**config.mk**
```make
export PLATFORM = asap7
export DESIGN_NAME = shift_add_mult_4
export DESIGN_NICKNAME = d
export VERILOG_FILES = /design/src/rtl/shift_add_mult_4_pkg.sv /design/src/rtl/shift_add_mult_4_rca.sv /design/src/rtl/shift_add_mult_4.sv
export SDC_FILE = /design/constraint.sdc
export NUM_CORES = 1
export LEC_CHECK = 0
export BUFFER_PORTS_ARGS = -buffer_cell BUFx2_ASAP7_75t_R
export CAP_MARGIN = 10
export CORE_MARGIN = 1
export CORE_UTILIZATION = 31
export CORNER = TC
export CTS_CLUSTER_SIZE = 30
export DETAILED_ROUTE_END_ITERATION = 8
export PLACE_DENSITY_LB_ADDON = 0.3
export SETUP_SLACK_MARGIN = 30.0
export SYNTH_ARGS = -nofsm -noshare
export SYNTH_HDL_FRONTEND = slang
export SYNTH_HIERARCHICAL = 1
export SYNTH_MINIMUM_KEEP_SIZE = 0
export SYNTH_SLANG_ARGS = --single-unit
```
**constraint.sdc**
```tcl
# times in ps, capacitances in fF
create_clock -name CLK -period 570 [get_ports CLK]
set_input_delay 0 -clock CLK [delete_from_list [all_inputs] [get_ports CLK]]
set_output_delay 0 -clock CLK [all_outputs]
set_load 2 [all_outputs]
```
**src/rtl/shift_add_mult_4_pkg.sv**
```systemverilog
// Shared constants for the sequential shift-and-add 4x4 multiplier:
// state encoding, iteration count and product width.
package shift_add_mult_4_pkg;

   typedef enum logic [1:0] {
      IDLE    = 2'b00,
      CALC    = 2'b01,
      DONE_ST = 2'b10
   } state_t;

   localparam int N_ITER = 4;
   localparam int PROD_W = 8;

   // Counter value seen on the edge that performs the last iteration.
   localparam logic [1:0] CNT_LAST = 2'(N_ITER - 1);

endpackage

```
**src/rtl/shift_add_mult_4_rca.sv**
```systemverilog
// 4-bit ripple-carry adder (rca_4), the multiplier's only arithmetic element.
module rca_4 (
   input  logic [3:0] a,
   input  logic [3:0] b,
   input  logic       cin,
   output logic [3:0] sum,
   output logic       cout
);

   logic [4:0] cy;

   assign cy[0] = cin;

   for (genvar i = 0; i < 4; i++) begin : g_fa
      assign sum[i]  = a[i] ^ b[i] ^ cy[i];
      assign cy[i+1] = (a[i] & b[i]) | (cy[i] & (a[i] ^ b[i]));
   end

   assign cout = cy[4];

endmodule

```
**src/rtl/shift_add_mult_4.sv**
```systemverilog
// Sequential 4x4 unsigned multiplier: captures A/B on START, runs four
// shift-and-add iterations through rca_4, then pulses DONE with PRODUCT.
module shift_add_mult_4
   import shift_add_mult_4_pkg::*;
(
   input  logic              CLK,
   input  logic              RST,
   input  logic              START,
   input  logic [3:0]        A,
   input  logic [3:0]        B,
   output logic [PROD_W-1:0] PRODUCT,
   output logic              DONE,
   output logic              BUSY
);

   state_t     state;
   logic [3:0] m;
   logic [3:0] acc;
   logic [3:0] q;
   logic [1:0] cnt;
   logic [3:0] addend;
   logic [3:0] sum;
   logic       c;

   assign addend = q[0] ? m : 4'b0000;

   rca_4 u_rca (
      .a    (acc),
      .b    (addend),
      .cin  (1'b0),
      .sum  (sum),
      .cout (c)
   );

   always_ff @(posedge CLK or posedge RST) begin
      if (RST) begin
         state   <= IDLE;
         m       <= 4'b0000;
         acc     <= 4'b0000;
         q       <= 4'b0000;
         cnt     <= 2'b00;
         PRODUCT <= '0;
      end else begin
         case (state)
            IDLE: begin
               if (START) begin
                  m     <= A;
                  q     <= B;
                  acc   <= 4'b0000;
                  cnt   <= 2'b00;
                  state <= CALC;
               end
            end
            CALC: begin
               // The adder carry shifts into acc[3], so no product bit is lost.
               {acc, q} <= {c, sum, q[3:1]};
               cnt      <= cnt + 2'd1;
               if (cnt == CNT_LAST) begin
                  PRODUCT <= {c, sum, q[3:1]};
                  state   <= DONE_ST;
               end
            end
            DONE_ST: state <= IDLE;
            default: state <= IDLE;
         endcase
      end
   end

   assign DONE = (state == DONE_ST);
   assign BUSY = (state == CALC) || (state == DONE_ST);

endmodule
```
==> results of run 1 <==
[cell families after synthesis]
| logic type | synth area share (%) |
|---|---|
| AO/OA/AOI/OAI | 18.3 |
| adder cells (fa/ha/maj) | 4.37 |
| buffers and inverters | 11.6 |
| flip-flops | 48.7 |
| other | 0.468 |
| AND/OR/NAND/NOR | 16.5 |
[registers in the layout (all words and copies together) (netlist names)]
| register | flops |
|---|---|
| state | 2 |
| m | 4 |
| cnt | 2 |
| acc | 4 |
| PRODUCT | 8 |
| q | 4 |
[cells in the final DEF, fill, tap and decap left out, types with 5 or more instances in the layout]
| cell | instances |
|---|---|
| OR4x2 | 5 |
| AND3x1 | 6 |
| INVx1 | 23 |
| TIEHIx1 | 24 |
| INVx3 | 9 |
| BUFx2 | 50 |
| NOR2x1 | 5 |
| OA21x2 | 9 |
| AO32x1 | 8 |
| DFFASRHQNx1 | 24 |
[layout make-up]
cell class	count	area (um2)	share of cell area (%)
clock buffers	3	0.219	0.890
clock inverters	1	0.0729	0.297
inverters	32	1.71	6.94
multi-input cells	63	7.33	29.8
flip-flops and latches	24	9.10	37.0
well taps	56	1.63	6.64
tie cells	25	1.09	4.45
repair buffers	47	3.43	13.9
[per-layer routing]
layer  track usage, %  up-vias  share of wire, %
M1                  -      518                 -
M7                  0        -                 0
M6                  0        0                 0
M2               10.4      772                36
M4               1.22       18               7.7
M5               2.42        2               4.4
M3               9.71       78                51
[worst max-delay path: stages (launching register included)]
cell and delay (ps):
DFFASRHQNx1 89, NOR2x1 29, FAx1 38, INVx3 12, FAx1 31, INVx3 13
FAx1 31, INVx3 12, FAx1 57, INVx3 12, OR4x2 40, OA21x2 19
[final timing paths]
path / to / slack, ps / startpoint / cells past startpoint
max in group asynchronous: acc[0] / 523 / RST / 3
max reg2reg: PRODUCT[6] / 184 / q[0] / 11
min in group CLK: state[0] / 14 / START / 4
max: PRODUCT[6] / 184 / q[0] / 11
min reg2reg: PRODUCT[2] / 56 / PRODUCT[2] / 1
min: PRODUCT[4] / 9 / RST / 3
[power by group through the flow]
stage	clock network, W	registers (W)	logic [W]
floorplan	0	0.000103	0.000148
global placement	0	0.000113	0.000157
detailed placement	0	0.000114	0.000160
CTS	0.0000225	0.000112	0.000176
global route	0.0000239	0.000114	0.000184
finish	0.0000221	0.000112	0.000175
[metrics by stage]
stage / util (%) / setup WS [ps] / power, W / cell area [um2] / cells
floorplan: - / 211 / 0.000252 / 19.7 / 150
global placement: 38.2 / 197 / 0.000271 / 22.3 / 220
detailed placement: 38.2 / 190 / 0.000274 / 22.3 / 220
CTS: 42.1 / 182 / 0.000310 / 24.6 / 251
global route: 42.1 / 171 / 0.000322 / 24.6 / 251
finish: 42.1 / 184 / 0.000309 / 24.6 / 251
==> qor.yml, run 1 <==
initial_core_util_pct: 32.0
internal_power_w: 0.000178
antenna_cells: 0
hold_violations: 0
synth_area_leaders: "DFFASRHQNx1, INVx1, AO32x1"
grt_usage_pct: 4.86
fin_crit_sh_pct: 67.7
max_freq_mhz: 2590
clock-root-buffer: "BUFx2"
drtAntennaViolNets: 0
slew_headroom_pct: 36.2
cp.required_ps: 620
overflow: 0
ir_drop_mv: 2.30
io_buffers: 20
crit_path_end_kind: "flop"
cts_htree_levels: 1
clock_path_buffers: 2
syn_inst: 127
m3WireLength_um: 185
critPathMaxFanout: 6
drc: 0
yosys-top-cells-count: "DFFASRHQNx1, INVx1, OA21x2"
hpwl_um: 262
drt_wl_total_um: 362
clkPwrFrac_pct: 7.1
final_nets: 211
first_iter_violations: 56
drive_gt1_share_pct: 41.5
min_path_type: "in2async"
grt_max_degree: 25
period_needed_ps: 386
worstSetupStartpointType: "flop"
syn_area_um2: 18.7
wl_per_cell_um: 1.44
gp_congestion: 0.524
dieArea_um2: 95.4
power.density_nw_per_um2: 12600
cts_hold_buffers: 27
finalSetupViolCount: 0
synth_top_area_share_pct: 48.7
synth.most_common_cell: "DFFASRHQNx1"
ys_types: 25
yosysWarningCount: 33
clock_latency_ps: 52
synth_seq_cells: 24
status: "finished clean"
postCtsSetupBuffers: 0
first_pass_iters: 3
maxCapViolCount: 0
fin_setup_tns_ps: 0
cts_resized: 0
cts_made_buffers: 3
vias: 1388
cellLeakagePower_nw: 15.2
worstMarginPinSlew_ps: 204
rows: 28
worstSetupPathType: "reg2reg"
cts_tree: "built"
via_per_inst: 5.53
synthArstFlopShare_pct: 100
wl_m2_um: 131
avgSynthCellArea_um2: 0.147
p_sw_w: 0.000131
grt_pass1_wl_um: 606
yosysSeqAreaShare_pct: 48.7
die_y_um: 9.77
wl_m4_um: 28
cts.sinks: 24
ios: 21
swShare_pct: 42.3
synth_top_cell_by_area: "DFFASRHQNx1"
whs_ps: 9.00
die_x_um: 9.77
combPwrFrac_pct: 56.7
report.final.slew_viol_count: 0
nFillCells: 294
synthToLayoutAreaGrowth_pct: 31.5
clock_skew_ps: 6.85
grt_pass1_vias: 1355
seqPwrFrac_pct: 36.2
path_clk_slew_ps: 45
coreArea_um2: 58.4
rsz0062_at_grt: "no"
synth_ff_type: "DFFASRHQNx1"
arrival_ps: 436
No activity file was read; power rests on OpenSTA's default activity.
==> run 2: changes to the inputs <==
- clock period: 570 -> 380 ps (I/O delays scaled with it)
==> run 2 against run 1 <==
Effect of this change: clock power increased by 78%; cell area is the same; utilization is the same; cell count decreased by 1.2%; critical endpoint unchanged; routed wire length down 7.7%; worst hold slack got worse by 7.3 ps; sequential share of layout area unchanged; sequential power up 38%; register-to-register slack worse by 150 ps; die area unchanged; sequential cell count is the same.
==> qor.yml, run 2 (synthesis gave the netlist of run 1 again) <==
timing.rr.start: "q[0]"
grt_usage_pct: 4.59  # -0.27 points
grt_max_degree: 25  # unchanged
max_freq_mhz: 2870  # +11%
grt_pass1_vias: 1293  # -4.6%
cp_top_family: "adder cells"
wl_per_cell_um: 1.35  # -6.6%
clock_latency_ps: 49  # -3 ps
dpl_worst_slack_ps: 28.0  # -162 ps
cts_htree_levels: 1  # unchanged
cp.required_ps: 432  # -187 ps
slew_headroom_pct: 35.2  # -1.1 points
rows: 28  # unchanged
crit_path_end_kind: "flop"
path_clk_slew_ps: 40  # -5 ps
final_util_pct: 42.1  # unchanged
layout_commonest_cell: "BUFx2"
reg2regPathDepth: 11  # unchanged
cts_tree: "built"
min_path_type: "in2reg"
use_m2_pct: 10.3  # -0.14 points
clock_skew_ps: 4.25  # -2.60 ps
fin_setup_tns_ps: 0  # unchanged
maxCapViolCount: 0  # unchanged
via_per_inst: 5.25  # -5.1%
die_y_um: 9.77  # unchanged
r2r_end: "PRODUCT[6]"
largest_reg_flops: 8  # unchanged
arrival_ps: 401  # -34 ps
rsz0062_at_grt: "yes"
drt_wl_total_um: 334  # -7.7%
whs_ps: 1.74  # -7.25 ps
top_register: "PRODUCT"
worstSetupStartpointType: "flop"
grt_use_m4_pct: 1.73  # +0.51 points
clock-root-buffer: "BUFx2"
drive_gt1_share_pct: 41.1  # -0.39 points
status: "finished clean"
stdcell_count: 248  # -1.2%
grt.busiest_layer: "M2"
cellLeakagePower_nw: 15.3  # +0.92%
worstSetupPathType: "reg2reg"
first_iter_violations: 24  # -57%
use_m3_pct: 9.19  # -0.52 points
grt_pass1_wl_um: 575  # -5.1%
slowest_delay_ps: 74  # -15 ps
overflow: 0  # unchanged
drtAntennaViolNets: 0  # unchanged
place_inst: 223  # +1.4%
coreArea_um2: 58.4  # unchanged
vias: 1302  # -6.2%
ir_drop_mv: 3.95  # +72%
cts.sinks: 24  # unchanged
hold_path_depth: 5
ios: 21  # unchanged
antenna_cells: 0  # unchanged
initial_core_util_pct: 32.0  # unchanged
finalSetupViolCount: 0  # unchanged
report.final.slew_viol_count: 0  # unchanged
clock_path_buffers: 2  # unchanged
hold_start: "B[3]"
hold_violations: 0  # unchanged
synthToLayoutAreaGrowth_pct: 31.5  # unchanged
gp_congestion: 0.504  # -3.7%
fin_crit_sh_pct: 91.8  # +24 points
path_buf_inv: 4  # unchanged
period_needed_ps: 349  # -37.1 ps
io_buffers: 20  # unchanged
die_x_um: 9.77  # unchanged
min_to: "q[3]"
drc: 0  # unchanged
hpwl_um: 251  # -4.0%
dieArea_um2: 95.4  # unchanged
cts_made_buffers: 3  # unchanged
final_cell_mix: "BUFx2, DFFASRHQNx1, TIEHIx1"
first_pass_iters: 2  # -1
slowest_stage: "DFFASRHQNx1"
critPathMaxFanout: 2  # -4
power.density_nw_per_um2: 18900  # +50%
ff2ff_setup_slack_ps: 31  # -153 ps
worstMarginPinSlew_ps: 207  # +3.44 ps
final_nets: 208  # -1.4%
path_cells: "NOR2x2 -> FAx1 -> INVx3 -> FAx1 -> INVx3 -> FAx1 -> INVx3 -> FAx1 -> INVx3 -> OR4x2 -> OA21x2"
layout_setup_ws_ps: 31.2  # -153 ps
## run 2: worst min-delay path, delay by kind of cell
kind | cells | cell delay (ps)
compound gates | 2 | 32
buf+inv | 3 | 39
## run 2: per-stage QoR
stage	power, W	cell area [um2]
after floorplan	0.000380	19.8
after global placement	0.000413	22.6
after detailed placement	0.000417	22.6
after CTS	0.000466	24.6
after global routing	0.000482	24.6
final	0.000463	24.6
## run 2: what timing repair did
action,CTS,global route
endpoints found under the setup margin,1,1
gates cloned,0,0
setup buffers,1,0
gates resized for setup,0,0
hold endpoints to repair,32,0
hold buffers,20,0
pin swaps,1,0
## run 2: worst max path at each step
stage / startpoint / slack [ps] / endpoint / cells after the start
2_1_floorplan: q[0] / 27 / PRODUCT[6] / 12
4_1_cts: q[0] / 31 / PRODUCT[6] / 11
6_report: q[0] / 31 / PRODUCT[6] / 11
5_1_grt: q[0] / 22 / PRODUCT[6] / 11
3_3_place_gp: m[0] / 31 / PRODUCT[6] / 11
3_5_place_dp: m[0] / 28 / PRODUCT[6] / 11
## run 2: power breakdown
| group | total [W] | switching, W | internal [W] |
|---|---|---|---|
| registers | 0.000155 | 0.0000247 | 0.000130 |
| logic | 0.000269 | 0.000145 | 0.000125 |
| clock network | 0.0000393 | 0.0000223 | 0.0000170 |
| total | 0.000463 | 0.000192 | 0.000272 |
## run 2: area by class of cell
| type | instances | area, um2 |
|---|---|---|
| Inverter | 32 | 1.71 |
| Multi-Input combinational cell | 63 | 7.39 |
| Sequential cell | 24 | 9.10 |
| Fill cell | 294 | 33.8 |
| Clock buffer | 4 | 0.394 |
| Timing Repair Buffer | 44 | 3.27 |
| Tap cell | 56 | 1.63 |
| Tie cell | 25 | 1.09 |
## run 2: routing by layer
metal	part of all wire [%]	wire, um
M7	0	0
M6	0	0
M5	2.7	9
M4	5.7	19
M3	49	165
M2	42	140
==> run 3: changes to the inputs <==
- HOLD_SLACK_MARGIN: unset -> 3.0
==> run 3 against run 2 <==
Effect of this change: sequential share of layout area down 0.11 points; total power about the same; count of clock-buffer cells in the layout unchanged; critical path depth unchanged; non-clock buffer count up 1; worst hold slack better by 1.8 ps; sequential cell count unchanged; via count up 0.31%; global-route usage about the same; routed wire length unchanged; critical path type unchanged.
==> qor.yml, run 3 (synthesis gave the netlist of run 1 again) <==
grt_pass1_vias: 1302  # +0.70%
gp_congestion: 0.504  # unchanged
coreArea_um2: 58.4  # unchanged
cellLeakagePower_nw: 15.4  # +0.44%
vias: 1306  # +0.31%
worstMarginPinSlew_ps: 208  # +0.129 ps
cts.sinks: 24  # unchanged
multi_input_area_um2: 7.39  # unchanged
drc: 0  # unchanged
grt_usage_pct: 4.60  # +0.015 points
whs_ps: 3.57  # +1.82 ps
worstSetupPathType: "reg2reg"
antenna_cells: 0  # unchanged
clock_skew_ps: 4.08  # -0.170 ps
critPathMaxFanout: 2  # unchanged
worstSetupStartpointType: "flop"
drtAntennaViolNets: 0  # unchanged
finalPower_w: 0.000464  # about the same
nFillCells: 296  # +0.68%
maxCapViolCount: 0  # unchanged
cp.required_ps: 432  # about the same
via_per_inst: 5.24  # about the same
m3WireLength_um: 163  # -1.2%
cts_made_buffers: 3  # unchanged
min_path_type: "in2reg"
clock_latency_ps: 49  # about the same
die_y_um: 9.77  # unchanged
status: "finished clean"
wl_per_cell_um: 1.34  # -0.40%
cts_tree: "built"
grt_use_m4_pct: 1.73  # unchanged
largest_reg_flops: 8  # unchanged
wl_m4_um: 19  # unchanged
crit_path_end_kind: "flop"
clock-root-buffer: "BUFx2"
power.density_nw_per_um2: 18800  # -0.25%
final_cell_mix: "BUFx2, DFFASRHQNx1, TIEHIx1"
die_x_um: 9.77  # unchanged
path_clk_slew_ps: 40  # about the same
arrival_ps: 401  # about the same
ios: 21  # unchanged
wl_m2_um: 141  # +0.71%
rows: 28  # unchanged
layout_commonest_cell: "BUFx2"
initial_core_util_pct: 32.0  # unchanged
dpl_worst_slack_ps: 28.0  # unchanged
io_buffers: 20  # unchanged
finalSetupViolCount: 0  # unchanged
clock_path_buffers: 2  # unchanged
ir_drop_mv: 3.95  # +0.11%
use_m2_pct: 10.3  # unchanged
layout_setup_ws_ps: 31.1  # -0.0473 ps
slew_headroom_pct: 35.1  # -0.040 points
dieArea_um2: 95.4  # unchanged
fin_crit_sh_pct: 91.8  # about the same
rsz0062_at_grt: "yes"
first_iter_violations: 18  # -25%
hold_violations: 0  # unchanged
fin_setup_tns_ps: 0  # unchanged
synthToLayoutAreaGrowth_pct: 31.9
final_nets: 209  # +0.48%
grt.busiest_layer: "M2"
first_pass_iters: 2  # unchanged
period_needed_ps: 349  # +0.0473 ps
top_register: "PRODUCT"
max_freq_mhz: 2870  # about the same
cts_htree_levels: 1  # unchanged
use_m3_pct: 9.26  # +0.065 points
overflow: 0  # unchanged
grt_max_degree: 25  # unchanged
regArea_um2: 9.10  # unchanged
hpwl_um: 251  # unchanged
drive_gt1_share_pct: 41.5  # +0.30 points
drt_wl_total_um: 334  # unchanged
grt_pass1_wl_um: 577  # +0.35%
report.final.slew_viol_count: 0  # unchanged
## run 3: what timing repair did
item,4_1_cts,5_1_grt
endpoints found under the setup margin,1,1
setup buffers,1,0
resized for setup,0,0
pin swaps,1,0
endpoints found under the hold margin,32,0
hold buffers,21,0
## run 3: critical path, cell delays in order (launching register included)
cell and delay, ps:
DFFASRHQNx1 74, NOR2x2 18, FAx1 31, INVx3 13, FAx1 31, INVx3 13
FAx1 31, INVx3 12, FAx1 56, INVx3 12, OR4x2 40, OA21x2 19
## run 3: cell type report
| type | instances | area share, % |
|---|---|---|
| inverter | 32 | 6.92 |
| clock buffer | 4 | 1.60 |
| tie | 25 | 4.44 |
| sequential | 24 | 36.9 |
| timing repair buffer | 45 | 13.5 |
| tap | 56 | 6.62 |
| multi-input combinational | 63 | 30.0 |
## run 3: layer usage
layer / part of all wire (%) / up-vias
M1: - / 514
M2: 42 / 732
M3: 49 / 48
M4: 5.7 / 12
M5: 2.7 / 0
M6: 0 / 0
M7: 0 / -
## run 3: metrics by stage
step           instances  instance area, um2  utilization (%)
3_5_place_dp         223                22.6             38.8
2_1_floorplan        150                19.8                -
4_1_cts              249                24.7             42.2
5_1_grt              249                24.7             42.2
6_report             249                24.7             42.2
3_3_place_gp         223                22.6             38.8
## run 3: path summary, 6_finish.rpt
path | startpoint | to | slack, ps | cells after the start
worst max-delay path | q[0] | PRODUCT[6] | 31 | 11
max in group asynchronous | RST | m[1] | 331 | 3
min in group asynchronous | RST | state[1] | 15 | 3
worst max register to register | q[0] | PRODUCT[6] | 31 | 11
worst min-delay path | START | q[1] | 4 | 4
worst min register to register | PRODUCT[0] | PRODUCT[0] | 56 | 1
## run 3: where the power goes
group / leakage (nW) / switching [W] / internal, W
sequential: 4.39 / 0.0000247 / 0.000130
combinational: 10.6 / 0.000145 / 0.000125
clock: 0.443 / 0.0000223 / 0.0000170
total: 15.4 / 0.000192 / 0.000272
